**src/rtl/rv_wb_arbiter.sv**
```systemverilog
// Writeback arbiter: one-entry buffer per execution unit, round-robin grant,
// registered write to the unified register file. Optional RV_WB_NANBOX_EN NaN-boxes f-bank writes.
module rv_wb_arbiter #(
    parameter int NUM_SRC = 4,
    parameter int XLEN    = 64,
    parameter int FLEN    = 32,
    localparam int MaxLen = (XLEN > FLEN) ? XLEN : FLEN
) (
    input  logic                            clk_i,
    input  logic                            srst_i,
    input  logic [NUM_SRC-1:0]              src_valid_i,
    output logic [NUM_SRC-1:0]              src_ready_o,
    input  logic [NUM_SRC-1:0][5:0]         src_addr_i,
    input  logic [NUM_SRC-1:0][MaxLen-1:0]  src_data_i,
    output logic                            wr_en_o,
    output logic [5:0]                      wr_addr_o,
    output logic [MaxLen-1:0]               wr_data_o,
    output logic                            busy_o
);

    localparam int IdxW = $clog2(NUM_SRC);

    logic [NUM_SRC-1:0]             buf_valid_q, buf_valid_d;
    logic [NUM_SRC-1:0][5:0]        buf_addr_q, buf_addr_d;
    logic [NUM_SRC-1:0][MaxLen-1:0] buf_data_q, buf_data_d;
    logic [IdxW-1:0]                ptr_q, ptr_d;
    logic                           wr_en_q, wr_en_d;
    logic [5:0]                     wr_addr_q, wr_addr_d;
    logic [MaxLen-1:0]              wr_data_q, wr_data_d;

    logic [NUM_SRC-1:0] grant;
    logic               gnt_found;
    logic [IdxW-1:0]    gnt_idx;
    logic [5:0]         gnt_addr;
    logic [MaxLen-1:0]  gnt_data;

    // First valid buffer at or above the pointer, wrapping to 0.
    always_comb begin
        grant     = '0;
        gnt_found = 1'b0;
        gnt_idx   = '0;
        for (int k = 0; k < NUM_SRC; k++) begin
            if (!gnt_found && buf_valid_q[(int'(ptr_q) + k) % NUM_SRC]) begin
                gnt_found = 1'b1;
                gnt_idx   = IdxW'((int'(ptr_q) + k) % NUM_SRC);
            end
        end
        grant[gnt_idx] = gnt_found;
    end

    always_comb begin
        gnt_addr = buf_addr_q[gnt_idx];
        gnt_data = buf_data_q[gnt_idx];
`ifdef RV_WB_NANBOX_EN
        if (gnt_addr[5]) begin
            for (int b = FLEN; b < MaxLen; b++) begin
                gnt_data[b] = 1'b1;
            end
        end
`endif
    end

    // A granted entry drains this edge, so it can be refilled at the same edge.
    assign src_ready_o = {NUM_SRC{~srst_i}} & (~buf_valid_q | grant);

    always_comb begin
        buf_valid_d = buf_valid_q & ~grant;
        buf_addr_d  = buf_addr_q;
        buf_data_d  = buf_data_q;
        for (int i = 0; i < NUM_SRC; i++) begin
            if (src_valid_i[i] && src_ready_o[i]) begin
                buf_valid_d[i] = 1'b1;
                buf_addr_d[i]  = src_addr_i[i];
                buf_data_d[i]  = src_data_i[i];
            end
        end
    end

    // x0 results are consumed without a write; address/data hold their last value.
    always_comb begin
        ptr_d     = ptr_q;
        wr_en_d   = 1'b0;
        wr_addr_d = wr_addr_q;
        wr_data_d = wr_data_q;
        if (gnt_found) begin
            ptr_d = IdxW'((int'(gnt_idx) + 1) % NUM_SRC);
            if (gnt_addr != 6'd0) begin
                wr_en_d   = 1'b1;
                wr_addr_d = gnt_addr;
                wr_data_d = gnt_data;
            end
        end
    end

    always_ff @(posedge clk_i) begin
        if (srst_i) begin
            buf_valid_q <= '0;
            buf_addr_q  <= '0;
            buf_data_q  <= '0;
            ptr_q       <= '0;
            wr_en_q     <= 1'b0;
            wr_addr_q   <= '0;
            wr_data_q   <= '0;
        end else begin
            buf_valid_q <= buf_valid_d;
            buf_addr_q  <= buf_addr_d;
            buf_data_q  <= buf_data_d;
            ptr_q       <= ptr_d;
            wr_en_q     <= wr_en_d;
            wr_addr_q   <= wr_addr_d;
            wr_data_q   <= wr_data_d;
        end
    end

    assign wr_en_o   = wr_en_q;
    assign wr_addr_o = wr_addr_q;
    assign wr_data_o = wr_data_q;
    assign busy_o    = (|buf_valid_q) | wr_en_q;

endmodule

```
**config.mk**
```make
export PLATFORM = ihp-sg13g2
export DESIGN_NAME = rv_wb_arbiter
export DESIGN_NICKNAME = d
export VERILOG_FILES = /design/src/rtl/rv_wb_arbiter.sv
export SDC_FILE = /design/constraint.sdc
export NUM_CORES = 1
export LEC_CHECK = 0
export BUFFER_PORTS_ARGS = -buffer_cell sg13g2_buf_2
export CORE_ASPECT_RATIO = 0.6
export CORE_MARGIN = 25
export CORE_UTILIZATION = 41
export CTS_CLUSTER_SIZE = 8
export DETAILED_ROUTE_END_ITERATION = 7
export SYNTH_ARGS = -nofsm -noshare
export SYNTH_HDL_FRONTEND = slang
export SYNTH_SLANG_ARGS = --single-unit
```
**constraint.sdc**
```tcl
create_clock -name clk_i -period 3.4 [get_ports clk_i]
set_input_delay 0.85 -clock clk_i [delete_from_list [all_inputs] [get_ports clk_i]]
set_output_delay 0.85 -clock clk_i [all_outputs]
set_load 0.05 [all_outputs]
```
**ihp-sg13g2_excerpts/config.mk**
```make
# Excerpt of ihp-sg13g2/config.mk
# A value set with ?= is a default, which the design's own settings replace.
export DONT_USE_CELLS += \
sg13g2_lgcp_1 \
sg13g2_sighold \
sg13g2_slgcp_1 \
sg13g2_dfrbp_2
export IO_PLACER_V ?= Metal2
export IO_PLACER_H ?= Metal3
export MIN_ROUTING_LAYER    ?= Metal2
export MAX_ROUTING_LAYER    ?= Metal5
```
**ihp-sg13g2_excerpts/tech.lef**
```lef
# Excerpt of ihp-sg13g2/lef/sg13g2_tech.lef
LAYER Metal2
  TYPE ROUTING ;
  DIRECTION VERTICAL ;
  PITCH 0.48 ;
  WIDTH 0.20 ;
END Metal2
LAYER Metal3
  TYPE ROUTING ;
  DIRECTION HORIZONTAL ;
  PITCH 0.42 ;
  WIDTH 0.20 ;
END Metal3
LAYER Metal4
  TYPE ROUTING ;
  DIRECTION VERTICAL ;
  PITCH 0.48 ;
  WIDTH 0.20 ;
END Metal4
LAYER Metal5
  TYPE ROUTING ;
  DIRECTION HORIZONTAL ;
  PITCH 0.42 ;
  WIDTH 0.20 ;
END Metal5
# Excerpt of ihp-sg13g2/lef/sg13g2_stdcell.lef
SITE CoreSite
  CLASS CORE ;
  SIZE 0.48 BY 3.78 ;
END CoreSite
```
**ihp-sg13g2_excerpts/setRC.tcl**
```tcl
# Excerpt of ihp-sg13g2/setRC.tcl
# Resistance in kohm and capacitance in pF, per um of wire. Final timing uses extracted values instead.
set_layer_rc -layer Metal2 -resistance 2.53519E-03 -capacitance 1.69121E-04
set_layer_rc -layer Metal3 -resistance 1.54329E-03 -capacitance 1.82832E-04
set_layer_rc -layer Metal4 -resistance 6.31424E-04 -capacitance 1.66454E-04
set_layer_rc -layer Metal5 -resistance 6.84051E-04 -capacitance 8.57431E-05
set_wire_rc -signal -resistance 2.07259E-03 -capacitance 1.73072E-04
set_wire_rc -clock -resistance 2.48603E-03 -capacitance 1.44812E-04
```
**ihp-sg13g2_excerpts/cells.lib**
```liberty
/* Parts of the Liberty data used for synthesis and timing (excerpt, values as in the source).
   Cells: for some kinds of gate, the type with the most total area after synthesis of run 1. Some
   cells of the worst setup path after synthesis of run 1 are included. Delay tables are given for
   some arcs of that path, cut to the rows and columns near its slews and loads. Other cells,
   attributes and tables are omitted. */
/* ihp-sg13g2/lib/sg13g2_stdcell_typ_1p20V_25C.lib */
library (sg13g2_stdcell_typ_1p20V_25C) {
  delay_model : table_lookup;
  capacitive_load_unit (1,pf);
  leakage_power_unit : "1pW";
  time_unit : "1ns";
  voltage_unit : "1V";
  nom_temperature : 25;
  nom_voltage : 1.2;
  operating_conditions (sg13g2_stdcell_typ_1p20V_25C) {
    process : 1;
    temperature : 25;
    voltage : 1.2;
  }
  lu_table_template (TIMING_DELAY_7x7ds1) {
    variable_1 : input_net_transition;
    variable_2 : total_output_net_capacitance;
  }
  cell (sg13g2_and3_1) {
    area : 12.7008;
    cell_leakage_power : 146.662;
    pin (X) {
      direction : "output";
      function : "(A*B*C)";
    }
    pin (A) {
      direction : "input";
      capacitance : 0.00253572;
    }
    pin (B) {
      direction : "input";
      capacitance : 0.00251441;
    }
    pin (C) {
      direction : "input";
      capacitance : 0.00252248;
    }
  }
  cell (sg13g2_buf_1) {
    area : 7.2576;
    pin (X) {
      direction : "output";
      function : "A";
      timing () {
        related_pin : "A";
        timing_sense : positive_unate;
        timing_type : combinational;
        cell_fall (TIMING_DELAY_7x7ds1) {
          index_1 ("0.0186, 0.0966, 0.174");
          index_2 ("0.001, 0.0234, 0.039, 0.0648");
          values ( \
            "0.0526983, 0.107891, 0.142774, 0.200168", \
            "0.0854813, 0.142136, 0.177085, 0.234525", \
            "0.105421, 0.163464, 0.198522, 0.256115" \
          );
        }
      }
    }
    pin (A) {
      direction : "input";
      capacitance : 0.00226339;
    }
  }
  cell (sg13g2_dfrbpq_1) {
    area : 48.9888;
    cell_leakage_power : 510.516;
    pin (Q) {
      direction : "output";
      function : "IQ";
    }
    pin (CLK) {
      direction : "input";
      capacitance : 0.00276968;
    }
    pin (D) {
      direction : "input";
      capacitance : 0.00141962;
    }
    pin (RESET_B) {
      direction : "input";
      capacitance : 0.00508666;
    }
    ff (IQ,IQN) {
      clear : "RESET_B'";
      clocked_on : "CLK";
      next_state : "D";
    }
  }
  cell (sg13g2_mux2_1) {
    area : 18.144;
    cell_leakage_power : 246.339;
    pin (X) {
      direction : "output";
      function : "(!S*A0)+(S*A1)";
    }
    pin (A0) {
      direction : "input";
      capacitance : 0.00278055;
    }
    pin (A1) {
      direction : "input";
      capacitance : 0.00288461;
    }
    pin (S) {
      direction : "input";
      capacitance : 0.00505031;
    }
  }
  cell (sg13g2_nor2_1) {
    area : 7.2576;
    pin (Y) {
      direction : "output";
      function : "!(A+B)";
      timing () {
        related_pin : "A";
        timing_sense : negative_unate;
        timing_type : combinational;
        cell_rise (TIMING_DELAY_7x7ds1) {
          index_1 ("0.0186, 0.0966, 0.174");
          index_2 ("0.039, 0.0648");
          values ( \
            "0.262696, 0.410879", \
            "0.294121, 0.442904", \
            "0.322426, 0.471306" \
          );
        }
      }
    }
    pin (A) {
      direction : "input";
      capacitance : 0.00304068;
    }
    pin (B) {
      direction : "input";
      capacitance : 0.00291906;
    }
  }
  cell (sg13g2_nor2b_1) {
    area : 9.072;
    cell_leakage_power : 130.258;
    pin (Y) {
      direction : "output";
      function : "!(A+!B_N)";
    }
    pin (A) {
      direction : "input";
      capacitance : 0.00292348;
    }
    pin (B_N) {
      direction : "input";
      capacitance : 0.00226593;
    }
  }
  cell (sg13g2_o21ai_1) {
    area : 9.072;
    cell_leakage_power : 126.64;
    pin (Y) {
      direction : "output";
      function : "!((A1+A2)*B1)";
    }
    pin (A1) {
      direction : "input";
      capacitance : 0.00337155;
    }
    pin (A2) {
      direction : "input";
      capacitance : 0.0033406;
    }
    pin (B1) {
      direction : "input";
      capacitance : 0.00320963;
    }
  }
}
```
Word-level counts from Yosys, hierarchy flattened
Cells that the tools add are included.

cells by class
  reduce and logical (&&, ||, !) cells = 18
  add/subtract/negate cells = 4
  bitwise logic cells = 12
  multiplexer cells = 30
  $lt $le $gt $ge = 6

operators by type and width
  cell                                                        number
  binary-select mux 64 bit (select 2 bit)                     1
  2-to-1 mux 64 bit                                           1
  2-to-1 mux 1 bit                                            17
  bitwise AND 4 bit                                           3
  binary-select mux 6 bit (select 2 bit)                      1
  less-than comparator 3 x 4 -> 1 bit, second input constant  3
  binary-select mux 1 bit (select 2 bit)                      4
  logical AND 1 bit                                           8
  2-to-1 mux 2 bit                                            4
  inverter 4 bit                                              2
  OR reduction 2 bit                                          4
  less-than comparator 2 x 3 -> 1 bit, second input constant  2
  2-to-1 mux 6 bit                                            1
  nonzero test 6 bit                                          1
  adder 2 x 1 -> 2 bit, second input constant                 2
  adder 2 bit, second input constant                          2
  bitwise OR 4 bit                                            1
  OR reduction 4 bit                                          1
  bitwise AND 1 bit, first input constant                     3
  zero test 1 bit                                             3
  demux 1 bit (select 2 bit)                                  1
  >= comparator 2 x 1 -> 1 bit, second input constant         1
  inverter 1 bit                                              2
  AND reduction 2 bit                                         1
  bitwise OR 1 bit                                            1

storage, ports and cells
  logic and storage cells = 83
  output and inout port bits = 76
  register bits after elaboration = 357

Depth between registers and ports, before layout
Gate-level depths: netlist of run 1.

  depth after elaboration = 23
  gate-level depth with buffers = 13
  depth with buffers taken out = 7

Least setup slack after synthesis of run 1
Ideal clock, no wire load.

  kind = input port to output port
  from = input port srst_i
  to = output port src_ready_o[3]
  arrival time = 1.588 ns
  cell stages on the path = 4
  path buffers = 3
  path slack = 0.962 ns
  cell sequence = buf_1 > buf_1 > buf_1 > nor2_1

on the way
  word-level cells in the longest chain between the ends = 2

RTL lines
  element            line  text
  from (decl)        10    input logic srst_i,
  inverter 1 bit     64    assign src_ready_o = {NUM_SRC{~srst_i}} & (~buf_valid_q | grant);
  bitwise AND 4 bit  64
  to (decl)          12    output logic [NUM_SRC-1:0] src_ready_o,

Every way passes these cells.

Final worst setup path of run 1
  from = register buf_valid_q[0]
  to = output port src_ready_o[3]

on the way
  word-level cells in the longest chain between the ends = 19
  elaborated cells between the ends (all ways) = 33
  classes of those cells = order compare: 2; mux: 21; bitwise: 3; reduce/logical: 7

RTL lines
  element                                                                                                           line  text
  from (decl)                                                                                                       23    logic [NUM_SRC-1:0] buf_valid_q, buf_valid_d;
  from (signal assigned)                                                                                            105   buf_valid_q <= buf_valid_d;
  binary-select mux 1 bit (select 2 bit)                                                                            43    if (!gnt_found && buf_valid_q[(int'(ptr_q) + k) % NUM_SRC]) begin
  2-to-1 mux 1 bit (not written as such)                                                                            43
  2-to-1 mux 1 bit                                                                                                  43
  zero test 1 bit                                                                                                   43
  logical AND 1 bit                                                                                                 43
  2-to-1 mux 1 bit                                                                                                  43
  zero test 1 bit                                                                                                   43
  logical AND 1 bit                                                                                                 43
  [... 3 more ...]                                                                                                  --
  2-to-1 mux 2 bit                                                                                                  43
  less-than comparator 2 x 3 -> 1 bit (not written as such) / >= comparator 2 x 1 -> 1 bit (equally long branches)  48    grant[gnt_idx] = gnt_found;
  logical AND 1 bit (not written as such)                                                                           48
  2-to-1 mux 1 bit (not written as such)                                                                            48
  demux 1 bit (select 2 bit)                                                                                        48
  bitwise AND 4 bit (no line) (*)                                                                                   --
  bitwise OR 4 bit (*)                                                                                              64
  bitwise AND 4 bit (*)                                                                                             64

Mark *: on every way between the ends. The rest lies on a longest branch, timed or not. The select of a mux whose other input is x is not followed.

Use of the excerpt's cells after synthesis of run 1
instances and area
  cell type                      number  area of all instances (um2)
  dfrbpq_1                       357     17489.0
  mux2_1                         210     3810.2
  nor2b_1                        217     1968.6
  and3_1                         128     1625.7
  o21ai_1                        140     1270.1
  buf_1                          84      609.6
  nor2_1                         76      551.6
  types not in the excerpt (23)  477     7353.6
  all cells                      1689    34678.4

Slew, load and delay along the worst setup path after synthesis of run 1
Ideal clock, no wire load.

launch
  kind = input port to output port
  input arrival = 0.8500 ns

arcs
  cell type  pins    edge in and out  input slew (ns)  fanout  load capacitance (pF)  arc delay (ns)  output arrival (ns)
  buf_1      A to X  fall to fall     0.0000           9       0.0237                 0.1005          0.9505
  buf_1      A to X  fall to fall     0.0807           10      0.0223                 0.1325          1.0830
  buf_1      A to X  fall to fall     0.0772           10      0.0295                 0.1473          1.2303
  nor2_1     A to Y  fall to rise     0.0984           1       0.0500                 0.3582          1.5885

at the end point
  arrival time = 1.5885 ns
  data required time = 2.5500 ns
  path slack = 0.9615 ns

==> results.cfg, run 1 <==
[run_status]
status = complete, no violations

[power_and_ir_drop]
p_comb_share_pct = 18.5
p_int_mw = 9.77
clkPwrFrac_pct = 29.9
irDropWorstVdd_uv = 4870
swShare_pct = 22.0
power_switching_mw = 2.75
power_density_nw_per_um2 = 291
power.leakage_nw = 2800
p_seq_share_pct = 51.6

[placement]
portBuffers = 361
post-dp-hpwl_um = 71800
place_congestion = 0.519
dpl.cell_count = 2484

[cts]
cts_tree = built
cts_hold_buf = 0
cts_buffers = 54
cts-resized-gates = 0
clkTransAtPathRegs_ps = 30
postCtsSetupBuffers = 0
cts-htree-levels = 3
insertion_delay_ps = 280
clk_path_buf_depth = 3
cts_sinks = 357
ctsRootBufferMaster = buf_16

[timing]
fin_crit_ps = 2640
fin_setup_tns_ps = 0
tightestPinTransition_ps = 478
skew_ps = 8.46
finalCritPeriodShare_pct = 77.6
drv_fanout = 0
clock.fmax_mhz = 379
slew_viol_final = 0
finalSetupViolCount = 0
grt_setup_unrepaired = no
finalHoldViolations = 0
slew_headroom_pct = 80.9

[routing]
wl_per_cell_um = 34.1
wirelength_um = 86600
vias = 14800
post_drt_via_cell_ratio = 5.81
detail-route-antenna-nets = 0
drtIter0Drc = 802
first_pass_iters = 4
drc = 0

[floorplanning]
pin_count = 362
die_h_um = 275
initial_core_util_pct = 41.5
die_x_um = 425
core_um2 = 83600
dieArea_um2 = 117000
num_rows = 59
tapcell.inserted = 0

[flow_run]
maxCapViolations = 0

[min_path]
hp-class = reg2reg
min-delay-start = buf_data_q[247]
holdPathEnd = buf_data_q[247]
min_path_cells = 2

[grt]
grt_max_degree = 9
grt_pass1_wl_um = 126000
grt.overflow.total = 0
grt_pass1_vias = 16000
antenna_found_initial = 0
grt_util_metal4_pct = 0.0178
grt_busiest_layer = Metal2
metal3_usage_pct = 15.8
grtUsagemetal2_pct = 22.2
grt.total_usage_pct = 9.35

[worst_setup_path]
critPathSlowestCell = buf_1
r2r-start = buf_valid_q[0]
r2r_end = wr_data_o[28]
cp.arrival_ps = 1790
critPathMaxFanout = 8
path_class = reg2out
reg2reg_depth = 10
crit_start = buf_valid_q[0]
cp-start-kind = register
crit_chain = nor2b_2 -> or2_1 -> a22oi_1 -> buf_1 -> a21oi_1 -> nor2_1 -> buf_2
crit_path_max_incr_delay_ps = 360
reg2reg_setup_slack_ps = 850
cp.required_ps = 2550
end_kind = output port

[cells_and_area]
fin_nets = 2826
drive_above_1_share_pct = 17.2
stdcell_count = 2542
layout-area-overhead-vs-synth_pct = 24.2
final_common_cell = buf_2
n_antenna_cell = 0
final_cell_mix = 369 x buf_2, 357 x dfrbpq_1, 357 x tiehi, 240 x buf_1, 217 x nor2b_1

[logic_synthesis]
synth_warnings = 1
seq_area_frac_synth_pct = 50.4
syn_area_per_cell_um2 = 20.5
syn-instance-count = 1689
synth-seq-cells = 357
synth_area_um2 = 34700
synthFlopType = dfrbpq_1
synth.distinct_cells = 30
critical path, delay by kind of cell (launching register included):
| family | cells | cell delay [ps] |
|---|---|---|
| AOI/OAI and AO/OA | 2 | 370 |
| buffers and inverters | 2 | 550 |
| DFF | 1 | 220 |
| and+or+nand+nor | 3 | 370 |
state kept, by name (all words and copies together) (netlist names):
| name | cells |
|---|---|
| buf_valid_q | 4 |
| wr_addr_o | 6 |
| ptr_q | 2 |
| wr_en_o | 1 |
| wr_data_o | 64 |
| buf_addr_q | 24 |
| buf_data_q | 256 |
layer usage:
| metal | vias up | wire length (um) |
|---|---|---|
| Metal1 | 7731 | - |
| Metal2 | 6794 | 45500 |
| Metal3 | 243 | 39700 |
| Metal4 | 0 | 1460 |
| Metal5 | - | 0 |
power groups by stage:
stage | Sequential [mW] | Clock, mW | Combinational (mW)
floorplan | 6.67 | 0 | 1.59
global route | 6.50 | 3.93 | 2.49
finish | 6.46 | 3.74 | 2.32
detailed placement | 6.51 | 0 | 2.31
CTS | 6.47 | 3.78 | 2.33
global placement | 6.50 | 0 | 2.29
cell usage after synthesis, types with 3 or more instances:
cell	instances	area (um^2)
dfrbpq_1	357	17500
nor2b_1	217	1970
mux2_1	210	3810
nand2_1	147	1070
o21ai_1	140	1270
and3_1	128	1630
buf_1	84	610
nor2_1	76	552
mux4_1	70	2670
or4_1	65	943
and4_1	64	929
buf_2	52	472
buf_4	16	232
buf_8	14	330
a21oi_1	9	81.6
buf_16	6	272
inv_1	6	32.7
a22oi_1	5	54.2
a221oi_1	4	58.1
and2_1	3	27.2
nor2_2	3	32.7
how the worst max path moves through the flow:
stage	end	depth (start not counted)
after CTS	src_ready_o[3]	7
after floorplan	src_ready_o[3]	4
after global placement	wr_data_o[43]	9
after global routing	src_ready_o[3]	7
after detailed placement	wr_data_o[43]	10
final	src_ready_o[3]	7
layout make-up:
type,count,area [um^2]
sequential,357,17500
timing repair buffer,611,5130
fill,4618,40500
clock buffer,58,2610
inverter,6,32.7
multi-input combinational,1153,15200
tie,357,2590
cells by family (layout without fill, tap and decap cells):
| kind of cell | after synthesis | count (layout) | synth area share (%) |
|---|---|---|---|
| other | 1 | 357 | 0.0209 |
| DFF | 357 | 357 | 50.4 |
| muxes | 280 | 280 | 18.7 |
| AOI/OAI and AO/OA | 160 | 160 | 4.30 |
| buffers and inverters | 178 | 675 | 5.62 |
| and+or+nand+nor | 713 | 713 | 20.9 |
stage by stage:
step                      instance area, um^2  total power, mW  hold slack, ps  utilization (%)  worst slack [ps]
final                                   43100             12.5             293             51.5               762
after global routing                    43100             12.9             307             51.5               557
after CTS                               43100             12.6             295             51.5               744
after detailed placement                40500             8.83             289             48.4               881
after global placement                  40500             8.79             283             48.4               973
after floorplan                         37300             8.26             272                -               962
Note: power is estimated with default switching activity, not from simulation.
==> run 2: changes to the inputs <==
Clock period 3.4 ns to 2.2 ns, I/O delays scaled along.
==> run 2 against run 1 <==
Routed wire length is 2.7% higher. Clock power is 56% higher. Die area stayed put. Clock skew is 2.1 ps lower. Non-clock buffer count is 40 higher. Largest cell class unchanged. Highest routed layer is now Metal5.
==> results.cfg, run 2 (synthesized netlist as in run 1, its figures left out) <==
[min_path]
min-delay-start = buf_data_q[194]
hp-class = reg2reg
holdPathEnd = buf_data_q[194]
min_path_cells = 2

[placement]
dp_slack_ps = 191
place_congestion = 0.525
portBuffers = 361
post-dp-hpwl_um = 72700
dpl.cell_count = 2521
place_area_um2 = 41000

[timing]
finalHoldViolations = 0
fin_crit_ps = 2100
whs_ps = 292
skew_ps = 6.37
clock.fmax_mhz = 477
drv_fanout = 0
setup_ws_ps = 103
finalCritPeriodShare_pct = 95.3
tightestPinTransition_ps = 343
slew_headroom_pct = 86.3
fin_setup_tns_ps = 0
finalSetupViolCount = 0
slew_viol_final = 0

[cells_and_area]
regMostFlops = buf_data_q
nFillCells = 4585
largest_register_ffs = 256
stdcell_count = 2582
n_antenna_cell = 0
fin_nets = 2866
final_common_cell = buf_2
final_area_um2 = 43700
layout-area-overhead-vs-synth_pct = 25.9
final_util_pct = 52.2
final_cell_mix = 390 x buf_2, 357 x dfrbpq_1, 357 x tiehi, 232 x buf_1, 217 x nor2b_1
drive_above_1_share_pct = 18.8

[power_and_ir_drop]
clkPwrFrac_pct = 29.9
power_switching_mw = 4.37
irDropWorstVdd_uv = 13000
p_int_mw = 15.2
total_power_mw = 19.6
swShare_pct = 22.3
p_comb_share_pct = 18.9
power.leakage_nw = 2770
power_density_nw_per_um2 = 448
p_seq_share_pct = 51.2

[cts]
cts-htree-levels = 3
clk_path_buf_depth = 3
cts_buffers = 54
insertion_delay_ps = 280
cts_tree = built
cts_sinks = 357
ctsRootBufferMaster = buf_16
clkTransAtPathRegs_ps = 30
cts_hold_buf = 0

[grt]
grt_pass1_vias = 16200
antenna_found_initial = 0
grt_pass1_wl_um = 129000
grt_max_degree = 9
grt.total_usage_pct = 9.63
grt.overflow.total = 0

[floorplanning]
die_x_um = 425
die_h_um = 275
pin_count = 362
initial_core_util_pct = 41.5
num_rows = 59
dieArea_um2 = 117000
core_um2 = 83600
tapcell.inserted = 0

[routing]
wirelength_um = 89000
drc = 0
wl_per_cell_um = 34.5
drtIter0Drc = 887
post_drt_via_cell_ratio = 5.84
vias = 15100
first_pass_iters = 4
detail-route-antenna-nets = 0

[worst_setup_path]
critPathSlowestCell = dfrbpq_1
end_kind = output port
crit_chain = nor2b_2 -> or2_1 -> a22oi_1 -> buf_2 -> buf_8 -> nand2_1 -> a21oi_1 -> buf_4
crit_path_max_incr_delay_ps = 240
critPathMaxFanout = 7
reg2reg_depth = 10
r2r_end = wr_data_o[44]
cp.arrival_ps = 1550
reg2reg_setup_slack_ps = 240
r2r-start = buf_valid_q[0]
path_class = reg2out
critPathTopFamily = buffers and inverters
cp.required_ps = 1650
crit_buf_inv = 3
cp-start-kind = register

[run_status]
status = complete, no violations

[flow_run]
maxCapViolations = 0
-- run 2: timing repair --
action / CTS / global route
setup endpoints to repair: 1 / 3
resized for setup: 1 / 6
pin swaps: 0 / 2
setup buffers: 0 / 3
-- run 2: layout make-up --
class | instances | area [um^2] | area share, %
clock buffers | 58 | 2610 | 5.97
inverters | 6 | 32.7 | 0.0748
multi-input cells | 1153 | 15200 | 34.9
flip-flops and latches | 357 | 17500 | 40.0
tie cells | 357 | 2590 | 5.93
repair buffers | 651 | 5720 | 13.1
-- run 2: worst register-to-register path, stage delays in order (launching register included) --
cell and delay (ps):
dfrbpq_1 240, nor2b_2 130, or2_1 100, a22oi_1 160
buf_8 140, buf_2 170, buf_2 250, mux4_1 330
o21ai_1 70, nor2_1 60, or4_1 190
-- run 2: layer usage --
metal / routed length (um) / share of wire, % / global-route usage, % / up-vias
Metal4: 2540 / 2.9 / 0.302 / 2
Metal3: 39600 / 44 / 15.8 / 334
Metal2: 46800 / 53 / 23.2 / 6942
Metal1: - / - / - / 7792
Metal5: 32 / 0.036 / 0 / -
-- run 2: how the worst max path moves through the flow --
stage | from | endpoint | slack, ps | depth (start not counted)
global route | buf_valid_q[0] | src_ready_o[2] | -20 | 8
global placement | buf_valid_q[2] | wr_data_o[20] | 220 | 8
floorplan | srst_i | src_ready_o[3] | 360 | 4
finish | buf_valid_q[0] | src_ready_o[2] | 100 | 8
detailed placement | buf_valid_q[0] | wr_data_o[44] | 190 | 10
CTS | buf_valid_q[0] | src_ready_o[2] | 1 | 7
-- run 2: power groups by stage --
stage               combinational (mW)  clock, mW  sequential (mW)
finish                            3.70       5.84             10.0
global route                      3.98       6.14             10.1
CTS                               3.69       5.88             10.0
detailed placement                3.68          0             10.1
global placement                  3.64          0             10.1
floorplan                         2.45          0             10.3
==> run 3: changes to the inputs <==
Settings changed: CORE_ASPECT_RATIO 0.6 to default.
==> run 3 against run 2 <==
Die area decreased by 0.81%. Cell count increased by 0.19%. Hold slack about the same. Combinational power increased by 1%. Non-clock buffer count increased by 5. Clock-buffer cell count unchanged. Via count about the same. Total power decreased by 0.11%. Clock skew increased by 1.4 ps. Clock power decreased by 0.7%. Worst setup slack improved by 8.2 ps.
==> results.cfg, run 3 (synthesized netlist as in run 1, its figures left out) <==
[run_status]
status = complete, no violations

[cts]
postCtsSetupBuffers = 0
cts_tree = built
clkTransAtPathRegs_ps = 30
cts_hold_buf = 0
clk_path_buf_depth = 3
ctsRootBufferMaster = buf_16
cts_sinks = 357
cts-htree-levels = 3
cts_buffers = 54
insertion_delay_ps = 290

[cells_and_area]
final_area_um2 = 43900
layout-area-overhead-vs-synth_pct = 26.5
final_util_pct = 52.7
largest_register_ffs = 256
nFillCells = 4618
final_cell_mix = 412 x buf_2, 357 x tiehi, 355 x dfrbpq_1, 217 x nor2b_1, 210 x mux2_1
regMostFlops = buf_data_q
final_common_cell = buf_2
fin_nets = 2871
drive_above_1_share_pct = 19.9
n_antenna_cell = 0
stdcell_count = 2587

[floorplanning]
die_x_um = 341
num_rows = 76
pin_count = 362
initial_core_util_pct = 41.6
core_um2 = 83300
die_h_um = 341
tapcell.inserted = 0
dieArea_um2 = 116000

[worst_setup_path]
critPathSlowestCell = mux4_1
r2r-start = buf_valid_q[2]
path_class = reg2reg
crit_buf_inv = 3
critPathTopFamily = simple AND/OR/NAND/NOR gates
cp-start-kind = register
crit_start = buf_valid_q[2]
crit_path_max_incr_delay_ps = 300
end_kind = register
crit_chain = nor2b_1 -> nor4_2 -> a21oi_2 -> buf_2 -> mux4_1 -> or4_1 -> buf_2 -> buf_1 -> and3_1 -> or4_1
cp.arrival_ps = 2250
cp.required_ps = 2360
critPathMaxFanout = 8

[routing]
wl_per_cell_um = 33.8
detail-route-antenna-nets = 0
first_pass_iters = 5
wirelength_um = 87400
drc = 0
vias = 15100
post_drt_via_cell_ratio = 5.83
drtIter0Drc = 876

[timing]
drv_fanout = 0
tightestPinTransition_ps = 283
finalHoldViolations = 0
fin_crit_ps = 2090
finalSetupViolCount = 0
whs_ps = 292
finalCritPeriodShare_pct = 95.0
slew_headroom_pct = 88.7
skew_ps = 7.80
slew_viol_final = 0
clock.fmax_mhz = 479

[power_and_ir_drop]
total_power_mw = 19.5
power.leakage_nw = 2730
irDropWorstVdd_uv = 6270
power_density_nw_per_um2 = 445

[grt]
grt_max_degree = 9
grt_pass1_vias = 15800
grt.total_usage_pct = 9.55
antenna_found_initial = 0
grt_pass1_wl_um = 125000
grt.overflow.total = 0

[flow_run]
maxCapViolations = 0

[placement]
post-dp-hpwl_um = 70900
dpl.cell_count = 2529
portBuffers = 361
place_area_um2 = 41200
place_congestion = 0.568

[min_path]
min-delay-start = buf_data_q[255]
hp-class = reg2reg
run 3: cell type report:
class                           instances  area [um^2]  area share (%)
Tie cell                              357         2590            5.91
Multi-Input combinational cell       1153        15200            34.7
Timing Repair Buffer                  656         5900            13.4
Sequential cell                       357        17500            39.9
Inverter                                6         32.7          0.0745
Clock buffer                           58         2610            5.95
run 3: what timing repair did:
item                       in CTS  in global routing
gates resized for setup         7                  7
setup endpoints to repair      18                 19
pin swaps                       0                  1
run 3: worst register-to-register path, stage by stage (launching register included):
cell and delay, ps:
dfrbpq_1 250, nor2b_1 160, nor4_2 70, a21oi_2 90, buf_2 190, mux4_1 310, or4_1 260, buf_2 160
buf_1 180, and3_1 110, or4_1 200
run 3: per-stage QoR:
step | setup TNS, ps | setup slack [ps]
after floorplan | 0 | 362
after global placement | 0 | 207
after detailed placement | -276 | -63.0
after CTS | 0 | 2.31
after global routing | -0.00155 | -0.00155
final | 0 | 111
run 3: worst paths after layout:
path | to | slack, ps | depth (start not counted)
setup / recovery | wr_data_o[36] | 110 | 10
hold reg to reg | buf_data_q[255] | 290 | 2
hold / removal | buf_data_q[255] | 290 | 2
setup reg to reg | wr_data_o[36] | 110 | 10
run 3: power breakdown:
group	switching (mW)	total [mW]	internal (mW)
logic	2.03	3.74	1.71
clock network	2.00	5.80	3.80
registers	0.300	9.99	9.69
total	4.33	19.5	15.2
run 3: metal layers:
metal	share of wire [%]	vias up	wire [um]	track usage [%]
Metal4	1.9	2	1660	0.0981
Metal1	-	7813	-	-
Metal5	0.0011	-	1	0
Metal3	46	284	39800	15.6
Metal2	53	6974	45900	23.2
